### src/rtl/maze_pkg.sv
// Shared definitions for the maze game display path: segment codes, digit count,
// saturation limit, conversion FSM states and the BCD-to-seven-segment decoder.
package maze_pkg;

  localparam int          NUM_DIGITS    = 4;
  localparam logic [15:0] STEPS_MAX_BCD = 16'd9999;

  // Cathode codes are {g,f,e,d,c,b,a}, active-low
  localparam logic [6:0] SEG_0     = 7'b1000000;
  localparam logic [6:0] SEG_1     = 7'b1111001;
  localparam logic [6:0] SEG_2     = 7'b0100100;
  localparam logic [6:0] SEG_3     = 7'b0110000;
  localparam logic [6:0] SEG_4     = 7'b0011001;
  localparam logic [6:0] SEG_5     = 7'b0010010;
  localparam logic [6:0] SEG_6     = 7'b0000010;
  localparam logic [6:0] SEG_7     = 7'b1111000;
  localparam logic [6:0] SEG_8     = 7'b0000000;
  localparam logic [6:0] SEG_9     = 7'b0010000;
  localparam logic [6:0] SEG_BLANK = 7'b1111111;

  typedef enum logic [1:0] {
    IDLE = 2'd0,
    CONV = 2'd1,
    DONE = 2'd2
  } conv_state_t;

  function automatic logic [6:0] seg7(input logic [3:0] digit);
    case (digit)
      4'd0:    seg7 = SEG_0;
      4'd1:    seg7 = SEG_1;
      4'd2:    seg7 = SEG_2;
      4'd3:    seg7 = SEG_3;
      4'd4:    seg7 = SEG_4;
      4'd5:    seg7 = SEG_5;
      4'd6:    seg7 = SEG_6;
      4'd7:    seg7 = SEG_7;
      4'd8:    seg7 = SEG_8;
      4'd9:    seg7 = SEG_9;
      default: seg7 = SEG_BLANK;
    endcase
  endfunction

endpackage

### src/rtl/bin2bcd_seq.sv
// Iterative double-dabble: loads on start, one add-3/shift per cycle for 16 cycles,
// then publishes the four BCD digits in DONE.
module bin2bcd_seq
  import maze_pkg::*;
(
  input  logic        clk,
  input  logic        reset,
  input  logic        start,
  input  logic [15:0] bin,
  output logic        busy,
  output logic        done,
  output logic [15:0] bcd
);

  conv_state_t state;
  logic [31:0] shift;
  logic [4:0]  iter;

  // Upper 16 bits hold the BCD digits being built, lower 16 the remaining binary bits
  function automatic logic [31:0] dabble_step(input logic [31:0] s);
    logic [31:0] t;
    t = s;
    for (int d = 0; d < NUM_DIGITS; d++) begin
      if (t[16 + 4*d +: 4] >= 4'd5)
        t[16 + 4*d +: 4] = t[16 + 4*d +: 4] + 4'd3;
    end
    return {t[30:0], 1'b0};
  endfunction

  assign done = (state == DONE);

  always_ff @(posedge clk) begin
    if (!reset) begin
      state <= IDLE;
      shift <= '0;
      iter  <= '0;
      busy  <= 1'b0;
      bcd   <= '0;
    end else begin
      case (state)
        IDLE: begin
          if (start) begin
            shift <= {16'd0, bin};
            iter  <= '0;
            busy  <= 1'b1;
            state <= CONV;
          end
        end
        CONV: begin
          shift <= dabble_step(shift);
          iter  <= iter + 5'd1;
          if (iter == 5'd15)
            state <= DONE;
        end
        DONE: begin
          bcd   <= shift[31:16];
          busy  <= 1'b0;
          state <= IDLE;
        end
        default: begin
          busy  <= 1'b0;
          state <= IDLE;
        end
      endcase
    end
  end

endmodule

### src/rtl/steps_seg_display.sv
// Step-count display: captures and saturates the step count, converts it to BCD,
// and scans it onto a 4-digit multiplexed seven-segment display with blanking and blink.
module steps_seg_display
  import maze_pkg::*;
#(
  parameter int REFRESH_DIV = 100000,
  parameter int BLINK_DIV   = 25000000,
  parameter bit BLANK_LZ    = 1'b1
) (
  input  logic        clk,
  input  logic        reset,
  input  logic [15:0] steps,
  input  logic        finish,
  output logic [3:0]  an,
  output logic [6:0]  seg,
  output logic        dp,
  output logic        busy
);

  localparam int RW = $clog2(REFRESH_DIV);
  localparam int BW = $clog2(BLINK_DIV);
  localparam logic [RW-1:0] REFRESH_LAST = RW'(REFRESH_DIV - 1);
  localparam logic [BW-1:0] BLINK_LAST   = BW'(BLINK_DIV - 1);

  logic [15:0]   last_steps;
  logic          ovf_nxt;
  logic          ovf_q;
  logic [15:0]   bcd_q;
  logic          start;
  logic          done;
  logic [15:0]   sat_steps;
  logic [RW-1:0] refresh_cnt;
  logic [1:0]    digit_idx;
  logic [BW-1:0] blink_cnt;
  logic          blink_on;
  logic [3:0]    cur_digit;
  logic [3:0]    lead_blank;

  // A new value is only taken while the converter is idle; changes during a conversion wait
  assign start     = !busy && (steps != last_steps);
  assign sat_steps = (steps > STEPS_MAX_BCD) ? STEPS_MAX_BCD : steps;

  bin2bcd_seq u_bin2bcd (
    .clk   (clk),
    .reset (reset),
    .start (start),
    .bin   (sat_steps),
    .busy  (busy),
    .done  (done),
    .bcd   (bcd_q)
  );

  always_ff @(posedge clk) begin
    if (!reset) begin
      last_steps <= '0;
      ovf_nxt    <= 1'b0;
      ovf_q      <= 1'b0;
    end else begin
      if (start) begin
        last_steps <= steps;
        ovf_nxt    <= (steps > STEPS_MAX_BCD);
      end
      if (done)
        ovf_q <= ovf_nxt;
    end
  end

  always_ff @(posedge clk) begin
    if (!reset) begin
      refresh_cnt <= '0;
      digit_idx   <= '0;
    end else if (refresh_cnt == REFRESH_LAST) begin
      refresh_cnt <= '0;
      digit_idx   <= digit_idx + 2'd1;
    end else begin
      refresh_cnt <= refresh_cnt + RW'(1);
    end
  end

  always_ff @(posedge clk) begin
    if (!reset) begin
      blink_cnt <= '0;
      blink_on  <= 1'b1;
    end else if (!finish) begin
      blink_cnt <= '0;
      blink_on  <= 1'b1;
    end else if (blink_cnt == BLINK_LAST) begin
      blink_cnt <= '0;
      blink_on  <= ~blink_on;
    end else begin
      blink_cnt <= blink_cnt + BW'(1);
    end
  end

  // A digit is a leading zero when it and every more-significant digit are zero
  always_comb begin
    cur_digit     = bcd_q[4*digit_idx +: 4];
    lead_blank    = 4'b0000;
    lead_blank[3] = (bcd_q[15:12] == 4'd0);
    lead_blank[2] = lead_blank[3] && (bcd_q[11:8] == 4'd0);
    lead_blank[1] = lead_blank[2] && (bcd_q[7:4] == 4'd0);
  end

  always_ff @(posedge clk) begin
    if (!reset) begin
      an  <= 4'b1111;
      seg <= SEG_BLANK;
      dp  <= 1'b1;
    end else begin
      an  <= blink_on ? ~(4'b0001 << digit_idx) : 4'b1111;
      seg <= (BLANK_LZ && lead_blank[digit_idx]) ? SEG_BLANK : seg7(cur_digit);
      dp  <= ~ovf_q;
    end
  end

endmodule

### config.mk
export PLATFORM = asap7
export DESIGN_NAME = steps_seg_display
export DESIGN_NICKNAME = d
export VERILOG_FILES = /design/src/rtl/maze_pkg.sv /design/src/rtl/bin2bcd_seq.sv /design/src/rtl/steps_seg_display.sv
export SDC_FILE = /design/constraint.sdc
export NUM_CORES = 1
export LEC_CHECK = 0
export BUFFER_PORTS_ARGS = -buffer_cell BUFx2_ASAP7_75t_R
export CAP_MARGIN = 25
export CORE_ASPECT_RATIO = 1.4
export CORE_MARGIN = 1.5
export CORE_UTILIZATION = 45
export CORNER = TC
export DETAILED_ROUTE_END_ITERATION = 6
export PLACE_DENSITY = 0.76
export REMOVE_ABC_BUFFERS = 1
export SLEW_MARGIN = 20
export SYNTH_ARGS = -nofsm -noshare
export SYNTH_HDL_FRONTEND = slang
export SYNTH_SLANG_ARGS = --single-unit
### constraint.sdc
# times in ps, capacitances in fF
create_clock -name clk -period 580 [get_ports clk]
set_clock_uncertainty 10 [all_clocks]
set_input_delay 29 -clock clk [delete_from_list [all_inputs] [get_ports clk]]
set_output_delay 29 -clock clk [all_outputs]
set_load 10 [all_outputs]
==> Word level (Yosys, flattened, before mapping) <==
Memory sizes are Yosys's and may differ from the RTL's. A register that Yosys moved wholly into a read port is not among the register bits.
Index checks and enable logic that the tools add are counted.
Widths: inputs -> output; s select.
{ "classes": {"n_addsub": 8, "n_reduce_logical": 17, "order_cmp": 6, "shift": 2, "bitwise": 6, "eq_ne": 8, "muxes": 16} }
{ "op_table": {"columns": ["op", "count"], "rows": [
  ["$pmux 32 s2", 1],
  ["$mux 32", 1],
  ["$add 25x1->25 const B", 1],
  ["$eq 25x25->1 const B", 1],
  ["$add 17x1->17 const B", 1],
  ["$eq 17x17->1 const B", 1],
  ["$ge 4x3->1 const B", 4],
  ["$gt 16x14->1 const B", 1],
  ["$mux 16", 1],
  ["$ne 16x16->1", 1],
  ["$shiftx 16x5->4", 1],
  ["$add 4x2->4 const B", 3],
  ["$logic_not 4->1", 3],
  ["$mux 4", 3],
  ["$pmux 5 s2", 1],
  ["$reduce_and 2->1", 5],
  ["$add 5x1->5 const B", 1],
  ["$eq 5x4->1 const B", 1],
  ["$mux 5", 1],
  ["$not 1->1", 5],
  ["$mux 2", 2],
  ["$not 4->4", 1],
  ["$pmux 2 s2", 1],
  ["$reduce_or 2->1", 2],
  ["17 further kinds", 20]
]} }
{ "word_totals": {"reg_bits": 124, "rom_bits": 112, "n_memories": 1, "word_cells": 78} }
{ "mem_list": {"columns": ["name", "depth", "width", "rd", "rd_ports_with_merged_regs", "write_ports", "line_no", "text"], "rows": [
  ["(name not given)", 16, 7, 1, 1, 0, "maze_pkg.sv:28", "case (digit)"]
]} }

==> Longest topological paths before layout <==
Gate-level depths: netlist of run 1.
{ "logic_depth": {"word_depth": 6, "depth_mapped": 8, "depth_no_buf": 6} }

==> By module <==
A second synthesis of run 1 with hierarchy kept.
{ "unflattened": {"cells_unflattened": 742, "area_unflattened_um2": 94.508} }
{ "by_module_without_submodules": {"columns": ["mod", "area_each_um2", "cells_per_inst", "n_inst"], "rows": [
  ["steps_seg_display", 55.841, 428, 1],
  ["bin2bcd_seq", 38.666, 314, 1]
]} }

==> Least setup slack after synthesis of run 1 <==
Ideal clock, no wire load.
{ "synth_path": {"kind": "reg-to-reg", "start": "register refresh_cnt[0]", "end": "register refresh_cnt[16]", "setup_slack_ps": 193.5, "arrival_time_ps": 359.2, "t_required_ps": 552.6, "period_less_slack_ps": 386.5, "stages_incl_launch_ff": 8, "path_buffers": 1, "cell_sequence": "DFFHQNx1 OR5x1 OR5x1 OR5x1 BUFx3 OR4x1 XOR2x2 AND2x2"} }
{ "synth_via": {"elab_chain_cells": 2, "elab_cells_between_ends": 3} }
{ "synth_lines": {"columns": ["element", "line_no", "text"], "rows": [
  ["start, declared", "steps_seg_display.sv:32", "logic [RW-1:0] refresh_cnt;"],
  ["start signal, assigned", "steps_seg_display.sv:76", "refresh_cnt <= refresh_cnt + RW'(1);"],
  ["branches (longest 2 deep; another with $add 17x1->17)", null, null]
]} }
Several ways; the timed one is not identified.
A chain may end at the register's enable or synchronous reset.

==> Worst setup path in the final report of run 1 <==
{ "layout_path": {"start": "register last_steps[2]", "end": "register last_steps[11]"} }
{ "layout_via": {"elab_chain_cells": 2} }
{ "layout_lines": {"columns": ["element", "line_no", "text"], "rows": [
  ["start, declared", "steps_seg_display.sv:25", "logic [15:0] last_steps;"],
  ["start signal, assigned", "steps_seg_display.sv:60", "last_steps <= steps;"],
  ["$ne 16x16->1", "steps_seg_display.sv:40", "assign start = !busy && (steps != last_steps);"],
  ["$logic_and 1x1->1", "steps_seg_display.sv:40", null]
]} }
No other way between the ends.

==> reports/metrics.csv, run 1 <==
stage,metric,value,unit
clock_tree,clock_sinks,131,
floorplan,start_util,45.7,%
power,ir_worst_vdd,0.00292,V
final_layout,final_cells,863,
sta,setup_tns,0,ps
sta,hold_viol,0,
synthesis,synthArstFlopShare,0,%
synthesis,synthXorXnorAreaFrac,6.28,%
routing,drtAntennaViolNets,0,
power,fin_total_pwr,746,uW
sta,tightestPinTransition,166,ps
power,p_comb_share,8.1,%
synthesis,syn_avg_cell_area,0.132,um^2
critical_path,worstReg2RegEnd,last_steps[11],
sta,hold_slack,3.52,ps
critical_path,worstPathMaxFanout,20,
critical_path,worstPathCellList,"XNOR2x2, OR4x1, OR5x1, OAI21x1, BUFx3, NAND2x1, OA211x2",
routing,dr.pass1.iters,4,
critical_path,worstPathArrival,472,ps
clock_tree,cts_tree,done,
clock_tree,root_buffer,BUFx4,
power,p_seq_share,38.2,%
clock_tree,cts_made_buffers,17,
synthesis,synthAdderAreaFrac,0,%
synthesis,yosys.area_share.simple,22.8,%
critical_path,r2r_cells,7,
clock_tree,path_clk_slew,16,ps
grt,grt_first_pass_wirelength,2.49,mm
floorplan,io_pins,32,
clock_tree,cts_setup_buffers,0,
final_layout,multiInputGateArea,44.7,um^2
floorplan,core_area,196,um^2
synthesis,synth_top_area_share,42.7,%
final_layout,final_nets,747,
final_layout,utilization,52.7,%
min_path,whs_path_depth,5,
routing,via_count,5955,
outcome,status,finished clean,
sta,fmax,2.47,GHz
critical_path,r2r_setup_slack,175,ps
floorplan,die_h,19.7,um
floorplan,dieArea,293,um^2
clock_tree,h-tree-depth,4,
routing,drtIter0Drc,127,
place,finalWeightedCongestion,0.516,
floorplan,rows,61,
final_layout,syn_to_final_growth,15.3,%
synthesis,yosys_register_bits,131,
power,power.density,7240,nW/um^2
run,maxCapViolCount,0,
place,dpl.hpwl,1.06,mm
power,p_switching,150,uW
clock_tree,clockBufferDepth,2,
final_layout,seqCellArea,38.2,um^2
power,clkPwrFrac,53.7,%
grt,grt_pass1_vias,5697,
synthesis,synth_top_cells_by_count,"DFFHQNx1 (131), INVx1 (79), NAND2x1 (73), OA211x2 (61), AO21x1 (45)",
routing,viasPerCell,6.90,
sta,fin_crit,405,ps
synthesis,dominantRegCellSynth,DFFHQNx1,
synthesis,synth_most_common_cell,DFFHQNx1,
synthesis,synth_area,89.4,um^2
final_layout,layout-drive-gt1-share,33.2,%
power,intPower,596,uW
grt,grt_usage,6.28,%
critical_path,crit_slowest_cell,OAI21x1,
critical_path,path_class,reg2reg,
critical_path,crit_path_end_kind,flip-flop,
synthesis,ys_types,27,
final_layout,antenna_cells,0,
sta,max_slew_margin,48.0,%
power,leakage,95.8,nW
sta,drv_slew,0,
routing,wl,1.50,mm
critical_path,critPathLaunchType,flip-flop,
floorplan,die_w,14.9,um
critical_path,crit_required,646,ps
routing,drc,0,
synthesis,synthCells,679,
grt,grt_remaining_overflow,0,
min_path,hold_start,finish,
sta,final.period_utilization,69.9,%
grt,grt_max_degree,53,
place,io_buffers,31,
synthesis,synth.largest_area_cell,DFFHQNx1,
power,p_sw_share,20.1,%
routing,wl_per_cell,1.73,um
critical_path,r2r_start,last_steps[2],
min_path,worstHoldEndpoint,blink_on,
synthesis,synth_comb_area_leader,simple AND/OR/NAND/NOR gates,
sta,rsz0062_at_grt,no,
synthesis,yosysSeqAreaShare,42.7,%
place,numPlacedInstances,795,
synthesis,synth_compound_area_share,20.9,%
synthesis,synth_area_leaders,"DFFHQNx1 (43%), OA211x2 (8.0%), NAND2x1 (7.1%)",
clock_tree,clock_latency,85,ps
synthesis,ys.warnings.count,1,
final_layout,fillers,873,
final_layout,stdcell_area,103,um^2
sta,worst_slack,175,ps
place,preCtsSetupSlack,177,ps
sta,setup_viol,0,
place,postPlaceCellArea,92.5,um^2
critical_path,cpPeakStageDelay,80,ps
min_path,min_path_type,in2reg,
cell usage in the layout, fill, tap and decap left out, drive strengths merged, types with 12 or more instances in the layout:
cell / n
NAND2: 73
AND3: 40
AO32: 12
OR2: 14
OAI21: 20
AND2: 20
INV: 80
AO21: 45
OR3: 36
DFFHQN: 131
XNOR2: 27
OA211: 61
BUF: 102
metal layers:
| layer | share of wire (%) | GRT usage (%) | vias to the layer above | wire length (um) |
|---|---|---|---|---|
| M1 | - | - | 2452 | - |
| M2 | 37 | 12.1 | 3236 | 556 |
| M3 | 54 | 14.3 | 248 | 813 |
| M4 | 6.9 | 2.23 | 19 | 103 |
| M5 | 1.5 | 1.65 | 0 | 22 |
| M6 | 0 | 0 | 0 | 0 |
| M7 | 0 | 0 | - | 0 |
sequential cells by signal (all words and copies together) (netlist names), 2 cells and up:
name             cells
u_bin2bcd.shift     32
seg                  7
u_bin2bcd.state      2
blink_cnt           25
refresh_cnt         17
u_bin2bcd.iter       5
an                   4
u_bin2bcd.bcd       16
digit_idx            2
last_steps          16
worst max-delay path by stage:
stage                     cells after the start  slack, ps               start                   to
after global routing                          7        165       last_steps[2]       last_steps[11]
final                                         7        175       last_steps[2]       last_steps[11]
after floorplan                               6        172       last_steps[6]  u_bin2bcd.shift[19]
after global placement                        7        184  u_bin2bcd.state[0]  u_bin2bcd.shift[11]
after detailed placement                      6        177      refresh_cnt[0]      refresh_cnt[16]
after CTS                                     6        177      refresh_cnt[0]      refresh_cnt[16]
power groups by stage:
stage	logic (mW)	registers (mW)	clock network, mW
after CTS	0.0601	0.285	0.403
after floorplan	0.0441	0.292	0
after detailed placement	0.0560	0.293	0
final	0.0606	0.285	0.400
after global placement	0.0554	0.293	0
after global routing	0.0630	0.285	0.412
cell families after synthesis:
logic type,after synthesis
XOR/XNOR,35
buffers and inverters,120
AND/OR/NAND/NOR,225
AO/OA/AOI/OAI,168
flip-flops,131
cell type report:
cell class              count  share of cell area, %
multi-input cells         428                   43.4
flip-flops and latches    131                   37.1
clock buffers              31                   7.56
repair buffers             71                   5.08
well taps                 122                   3.45
inverters                  79                   3.35
clock inverters             1                  0.113
worst max-delay path, delay by kind of cell (launching register included):
kind | cells | cell delay [ps]
compound gates | 2 | 117
simple gates | 3 | 104
buf+inv | 1 | 62
flops | 1 | 59
xor+xnor | 1 | 40
what timing repair did:
item / in CTS / in global routing
resized for setup: 0 / 0
hold buffers: 36 / 0
endpoints found under the hold margin: 27 / 0
Note: power is estimated with default switching activity, not from simulation.
==> inputs of run 2 (changes only) <==
- PLACE_DENSITY: 0.76 -> 0.78
- clock period: 580 -> 330 ps (I/O delays scaled with it)
==> run 2 against run 1 <==
Against the previous run: worst setup slack worse by 170 ps; critical endpoint is now last_steps[8]; global-route usage up 0.15 points; non-clock buffer count up 58; largest cell class unchanged; routed wire length up 2.3%.
==> reports/metrics.csv, run 2 (synthesis gave the netlist of run 1 again) <==
stage,metric,value,unit,change
clock_tree,clock_latency,84,ps,about the same
sta,rsz0062_at_grt,yes,,
critical_path,crit_path_end_kind,flip-flop,,
sta,tightestPinTransition,90.8,ps,-75.6 ps
grt,grt_max_degree,44,,-17%
place,io_buffers,31,,unchanged
floorplan,dieArea,293,um^2,unchanged
power,leakage,99.5,nW,+3.9%
routing,viasPerCell,6.59,,-4.5%
floorplan,rows,61,,unchanged
clock_tree,root_buffer,BUFx4,,
power,ir_worst_vdd,0.00347,V,+19%
final_layout,antenna_cells,0,,unchanged
final_layout,reg_top3,"u_bin2bcd.shift x32, blink_cnt x25, refresh_cnt x17",,
final_layout,fillers,922,,+5.6%
power,power.density,10500,nW/um^2,+45%
floorplan,core_area,196,um^2,unchanged
floorplan,io_pins,32,,unchanged
routing,drtAntennaViolNets,0,,unchanged
sta,worst_slack,1.31,ps,-174 ps
grt,grt_usage,6.43,%,+0.15 points
routing,drtIter0Drc,121,,-4.7%
place,dpl.hpwl,1.04,mm,-2.5%
clock_tree,cts_made_buffers,17,,unchanged
final_layout,final_common_cell,DFFHQNx1,,
sta,hold_viol,0,,unchanged
routing,via_count,6075,,+2.0%
clock_tree,cts_tree,done,,
sta,fin_crit,329,ps,-76.5 ps
grt,grt_pass1_vias,5726,,+0.51%
critical_path,path_class,reg2reg,,
critical_path,worstPathMaxFanout,9,,-55%
sta,setup_tns,0,ps,unchanged
place,preCtsSetupSlack,-4.87,ps,-182 ps
floorplan,die_h,19.7,um,unchanged
final_layout,largest_register,u_bin2bcd.shift,,
clock_tree,clockBufferDepth,2,,unchanged
final_layout,largest_reg_flops,32,,unchanged
sta,max_slew_margin,71.6,%,+24 points
routing,drc,0,,unchanged
floorplan,die_w,14.9,um,unchanged
final_layout,layout-drive-gt1-share,38.4,%,+5.2 points
sta,final.period_utilization,99.6,%,+30 points
outcome,status,finished clean,,
critical_path,critPathLaunchType,flip-flop,,
clock_tree,path_clk_slew,16,ps,about the same
critical_path,worstPathArrival,394,ps,-77 ps
final_layout,syn_to_final_growth,18.2,%,
min_path,min_path_type,in2reg,,
clock_tree,clock_sinks,131,,unchanged
sta,drv_slew,0,,unchanged
run,maxCapViolCount,0,,unchanged
final_layout,final_nets,806,,+7.9%
place,finalWeightedCongestion,0.537,,+4.2%
grt,grt_first_pass_wirelength,2.55,mm,+2.3%
routing,wl_per_cell,1.66,um,-4.3%
sta,fmax,3.04,GHz,+23%
sta,setup_viol,0,,unchanged
final_layout,layout_common_cells,"DFFHQNx1 (131), BUFx2 (89), INVx1 (79), NAND2x1 (71), OA211x2 (61)",,
routing,dr.pass1.iters,4,,unchanged
floorplan,start_util,45.7,%,unchanged
routing,wl,1.53,mm,+2.3%
critical_path,crit_required,396,ps,-251 ps
grt,grt_remaining_overflow,0,,unchanged
clock_tree,h-tree-depth,4,,unchanged
run 2: final timing paths:
path,depth (start not counted),from,slack (ps),end
setup reg to reg,7,last_steps[2],1,last_steps[8]
hold reg to reg,1,u_bin2bcd.shift[15],41,u_bin2bcd.shift[16]
hold / removal,6,finish,10,blink_cnt[5]
setup / recovery,7,last_steps[2],1,last_steps[8]
run 2: report_power, final:
group / switching (mW) / total (mW) / internal [mW]
clock network: 0.187 / 0.488 / 0.301
logic: 0.0603 / 0.122 / 0.0613
registers: 0.00986 / 0.500 / 0.490
total: 0.257 / 1.11 / 0.852
run 2: area by class of cell:
class / count / area [um^2] / share of cell area, %
Clock buffer: 26 / 4.83 / 4.57
Clock inverter: 6 / 0.437 / 0.414
Inverter: 79 / 3.46 / 3.27
Multi-Input combinational cell: 429 / 45.0 / 42.6
Sequential cell: 131 / 38.2 / 36.2
Tap cell: 122 / 3.56 / 3.37
Timing Repair Buffer: 129 / 10.2 / 9.67
run 2: worst max-delay path, cell delays in order (launching register included):
cell and delay (ps):
DFFHQNx1 60, XNOR2x2 39, OR4x1 38, OR5x1 52
OAI21x1 37, BUFx3 37, NAND2x1 10, OA211x2 35
run 2: repair_timing:
| item | 4_1_cts | 5_1_grt |
|---|---|---|
| pin swaps | 1 | 11 |
| hold buffers | 56 | 0 |
| endpoints found under the hold margin | 46 | 0 |
| gates cloned | 0 | 3 |
| setup endpoints to repair | 14 | 30 |
| resized for setup | 2 | 4 |
| setup buffers | 2 | 2 |
run 2: per-layer routing:
metal	global-route usage, %	wire [um]	vias up
M6	0	0	0
M7	0	0	-
M4	2.25	97	28
M2	12.9	582	3266
M3	14.1	819	210
M5	1.87	29	0
M1	-	-	2571
run 2: stage by stage:
| stage | hold WS (ps) | power [mW] | instances | util, % | area [um^2] |
|---|---|---|---|---|---|
| 2_1_floorplan | 1.21 | 0.591 | 638 | - | 86.4 |
| 3_3_place_gp | 31.2 | 0.619 | 827 | 48.8 | 95.5 |
| 3_5_place_dp | 32.1 | 0.619 | 827 | 48.8 | 95.5 |
| 4_1_cts | 8.06 | 1.11 | 917 | 53.7 | 105 |
| 5_1_grt | 4.33 | 1.13 | 922 | 54.0 | 106 |
| 6_report | 9.75 | 1.11 | 922 | 54.0 | 106 |
==> inputs of run 3 (changes only) <==
- BUFFER_PORTS_ARGS: -buffer_cell BUFx2_ASAP7_75t_R -> default
- DONT_BUFFER_PORTS: default -> 1
- PLACE_DENSITY: 0.78 -> 0.76
==> run 3 against run 2 <==
Against the previous run: routed wire length grew 9.7%; core utilization is 0.12 points lower; the flow now finishes with violations (negative setup slack); largest power group is now clock; critical endpoint is now u_bin2bcd.shift[23]; sequential share of layout area increased by 0.080 points; non-clock buffer count shrank 5.
==> reports/metrics.csv, run 3 (synthesis gave the netlist of run 1 again) <==
stage,metric,value,unit,change
outcome,status,finished with violations,,
place,dpl.hpwl,1.09,mm,+5.1%
floorplan,dieArea,293,um^2,unchanged
sta,rsz0062_at_grt,yes,,
power,power.density,10600,nW/um^2,+1.3%
sta,tightestPinTransition,223,ps,+132 ps
place,numPlacedInstances,800,,-3.3%
final_layout,layout-drive-gt1-share,37.8,%,-0.54 points
place,postPlaceCellArea,93.5,um^2,-2.1%
final_layout,multiInputGateArea,44.8,um^2,-0.32%
sta,hold_viol,0,,unchanged
place,io_buffers,0,,-100%
critical_path,path_buf_inv,1,,unchanged
floorplan,core_area,196,um^2,unchanged
final_layout,reg_top3,"u_bin2bcd.shift x32, blink_cnt x25, refresh_cnt x17",,
grt,grt_usage,6.94,%,+0.50 points
power,leakage,100,nW,+0.78%
floorplan,start_util,45.7,%,unchanged
floorplan,rows,61,,unchanged
grt,grt_pass1_vias,6020,,+5.1%
final_layout,syn_to_final_growth,18.0,%,
sta,setup_tns,-78.1,ps,-78.1 ps
critical_path,critPathLaunchType,flip-flop,,
final_layout,layout_common_cells,"DFFHQNx1 (131), INVx1 (79), BUFx2 (73), NAND2x1 (71), OA211x2 (61)",,
final_layout,final_nets,800,,-0.74%
sta,drv_slew,0,,unchanged
clock_tree,cts_tree,done,,
place,preCtsSetupSlack,-7.07,ps,-2.20 ps
critical_path,crit_required,388,ps,-8 ps
power,ir_worst_vdd,0.00368,V,+6.0%
clock_tree,cts_made_buffers,17,,unchanged
routing,wl,1.68,mm,+9.7%
final_layout,largest_reg_flops,32,,unchanged
clock_tree,h-tree-depth,4,,unchanged
final_layout,final_common_cell,DFFHQNx1,,
place,finalWeightedCongestion,0.527,,-2.0%
routing,drtIter0Drc,185,,+53%
clock_tree,clockBufferDepth,2,,unchanged
routing,drtAntennaViolNets,0,,unchanged
routing,drc,0,,unchanged
run,maxCapViolCount,0,,unchanged
routing,wl_per_cell,1.83,um,+11%
floorplan,die_h,19.7,um,unchanged
grt,grt_remaining_overflow,0,,unchanged
critical_path,worstPathCellList,"XNOR2x2, OR4x1, OR5x1, OAI21x1, BUFx6f, AO32x1, AO32x1",,
sta,worst_slack,-6.16,ps,-7.47 ps
final_layout,largest_register,u_bin2bcd.shift,,
critical_path,cpPeakStageDelay,58,ps,-2 ps
critical_path,worstPathArrival,394,ps,about the same
clock_tree,clock_latency,83,ps,-2 ps
sta,final.period_utilization,102,%,+2.3 points
critical_path,worstPathMaxFanout,15,,+6
final_layout,stdcell_area,105,um^2,-0.22%
sta,setup_viol,20,,+20
sta,fin_crit,336,ps,+7.47 ps
final_layout,seqCellArea,38.2,um^2,unchanged
floorplan,io_pins,32,,unchanged
floorplan,die_w,14.9,um,unchanged
grt,grt_max_degree,75,,+70%
routing,via_count,6321,,+4.0%
critical_path,path_class,reg2reg,,
critical_path,crit_slowest_cell,OR5x1,,
routing,dr.pass1.iters,4,,unchanged
sta,max_slew_margin,30.5,%,-41 points
clock_tree,path_clk_slew,15,ps,about the same
grt,grt_first_pass_wirelength,2.76,mm,+8.5%
final_layout,final_cells,915,,-0.76%
critical_path,crit_path_end_kind,flip-flop,,
critical_path,critical_path.top_delay_family,simple AND/OR/NAND/NOR gates,,
clock_tree,clock_sinks,131,,unchanged
outcome,failed_checks,negative setup slack,,
final_layout,antenna_cells,0,,unchanged
critical_path,crit_path_frequent_cell,AO32x1,,
clock_tree,root_buffer,BUFx4,,
sta,fmax,2.97,GHz,-2.2%
final_layout,fillers,882,,-4.3%
min_path,min_path_type,in2reg,,
routing,viasPerCell,6.91,,+4.8%
[run 3: cell types whose count changed in the layout (fill, tap and decap cells not counted), moves of 2 or more]
cell,before,now
BUFx3,38,50
BUFx4f,5,2
INVx3,6,4
BUFx2,89,73
BUFx6f,3,1
BUFx10,18,21
[run 3: repair_timing]
action | CTS | global route
setup endpoints to repair | 10 | 40
hold buffers | 71 | 0
setup buffers | 3 | 9
pin swaps | 2 | 11
cloned | 0 | 1
hold endpoints to repair | 128 | 0
resized for setup | 1 | 2
[run 3: area by class of cell]
type                    count  share of cell area (%)
clock inverters             5                   0.373
inverters                  79                    3.28
flip-flops and latches    131                    36.2
clock buffers              26                    4.74
well taps                 122                    3.37
repair buffers            124                    9.49
multi-input cells         428                    42.5
[run 3: metal layers]
| layer | wire length (um) | global-route usage [%] | up-vias |
|---|---|---|---|
| M7 | 0 | 0 | - |
| M5 | 35 | 1.80 | 0 |
| M2 | 575 | 13.6 | 3383 |
| M1 | - | - | 2557 |
| M4 | 141 | 2.39 | 38 |
| M3 | 926 | 15.6 | 343 |
| M6 | 0 | 0 | 0 |
[run 3: path summary, 6_finish.rpt]
path                            start  cells past startpoint             endpoint  slack, ps
setup / recovery        last_steps[2]                      7  u_bin2bcd.shift[23]         -6
hold / removal              steps[12]                      4              ovf_nxt          6
setup reg to reg        last_steps[2]                      7  u_bin2bcd.shift[23]         -6
hold reg to reg   u_bin2bcd.shift[13]                      1  u_bin2bcd.shift[14]         43
[run 3: worst register-to-register path, stage delays in order (launching register included)]
cell,delay [ps]
DFFHQNx1,57
XNOR2x2,38
OR4x1,39
OR5x1,58
OAI21x1,31
BUFx6f,31
AO32x1,32
AO32x1,25
[run 3: stage by stage]
stage	hold WS (ps)	total power, mW	util [%]
after floorplan	1.21	0.591	-
after global placement	10.6	0.606	47.8
after detailed placement	10.4	0.608	47.8
after CTS	2.43	1.12	53.4
after global routing	2.00	1.14	53.9
final	6.21	1.12	53.9
[run 3: report_power, final]
part,switching [mW],internal (mW)
clock,0.186,0.315
sequential,0.00999,0.490
combinational,0.0590,0.0615
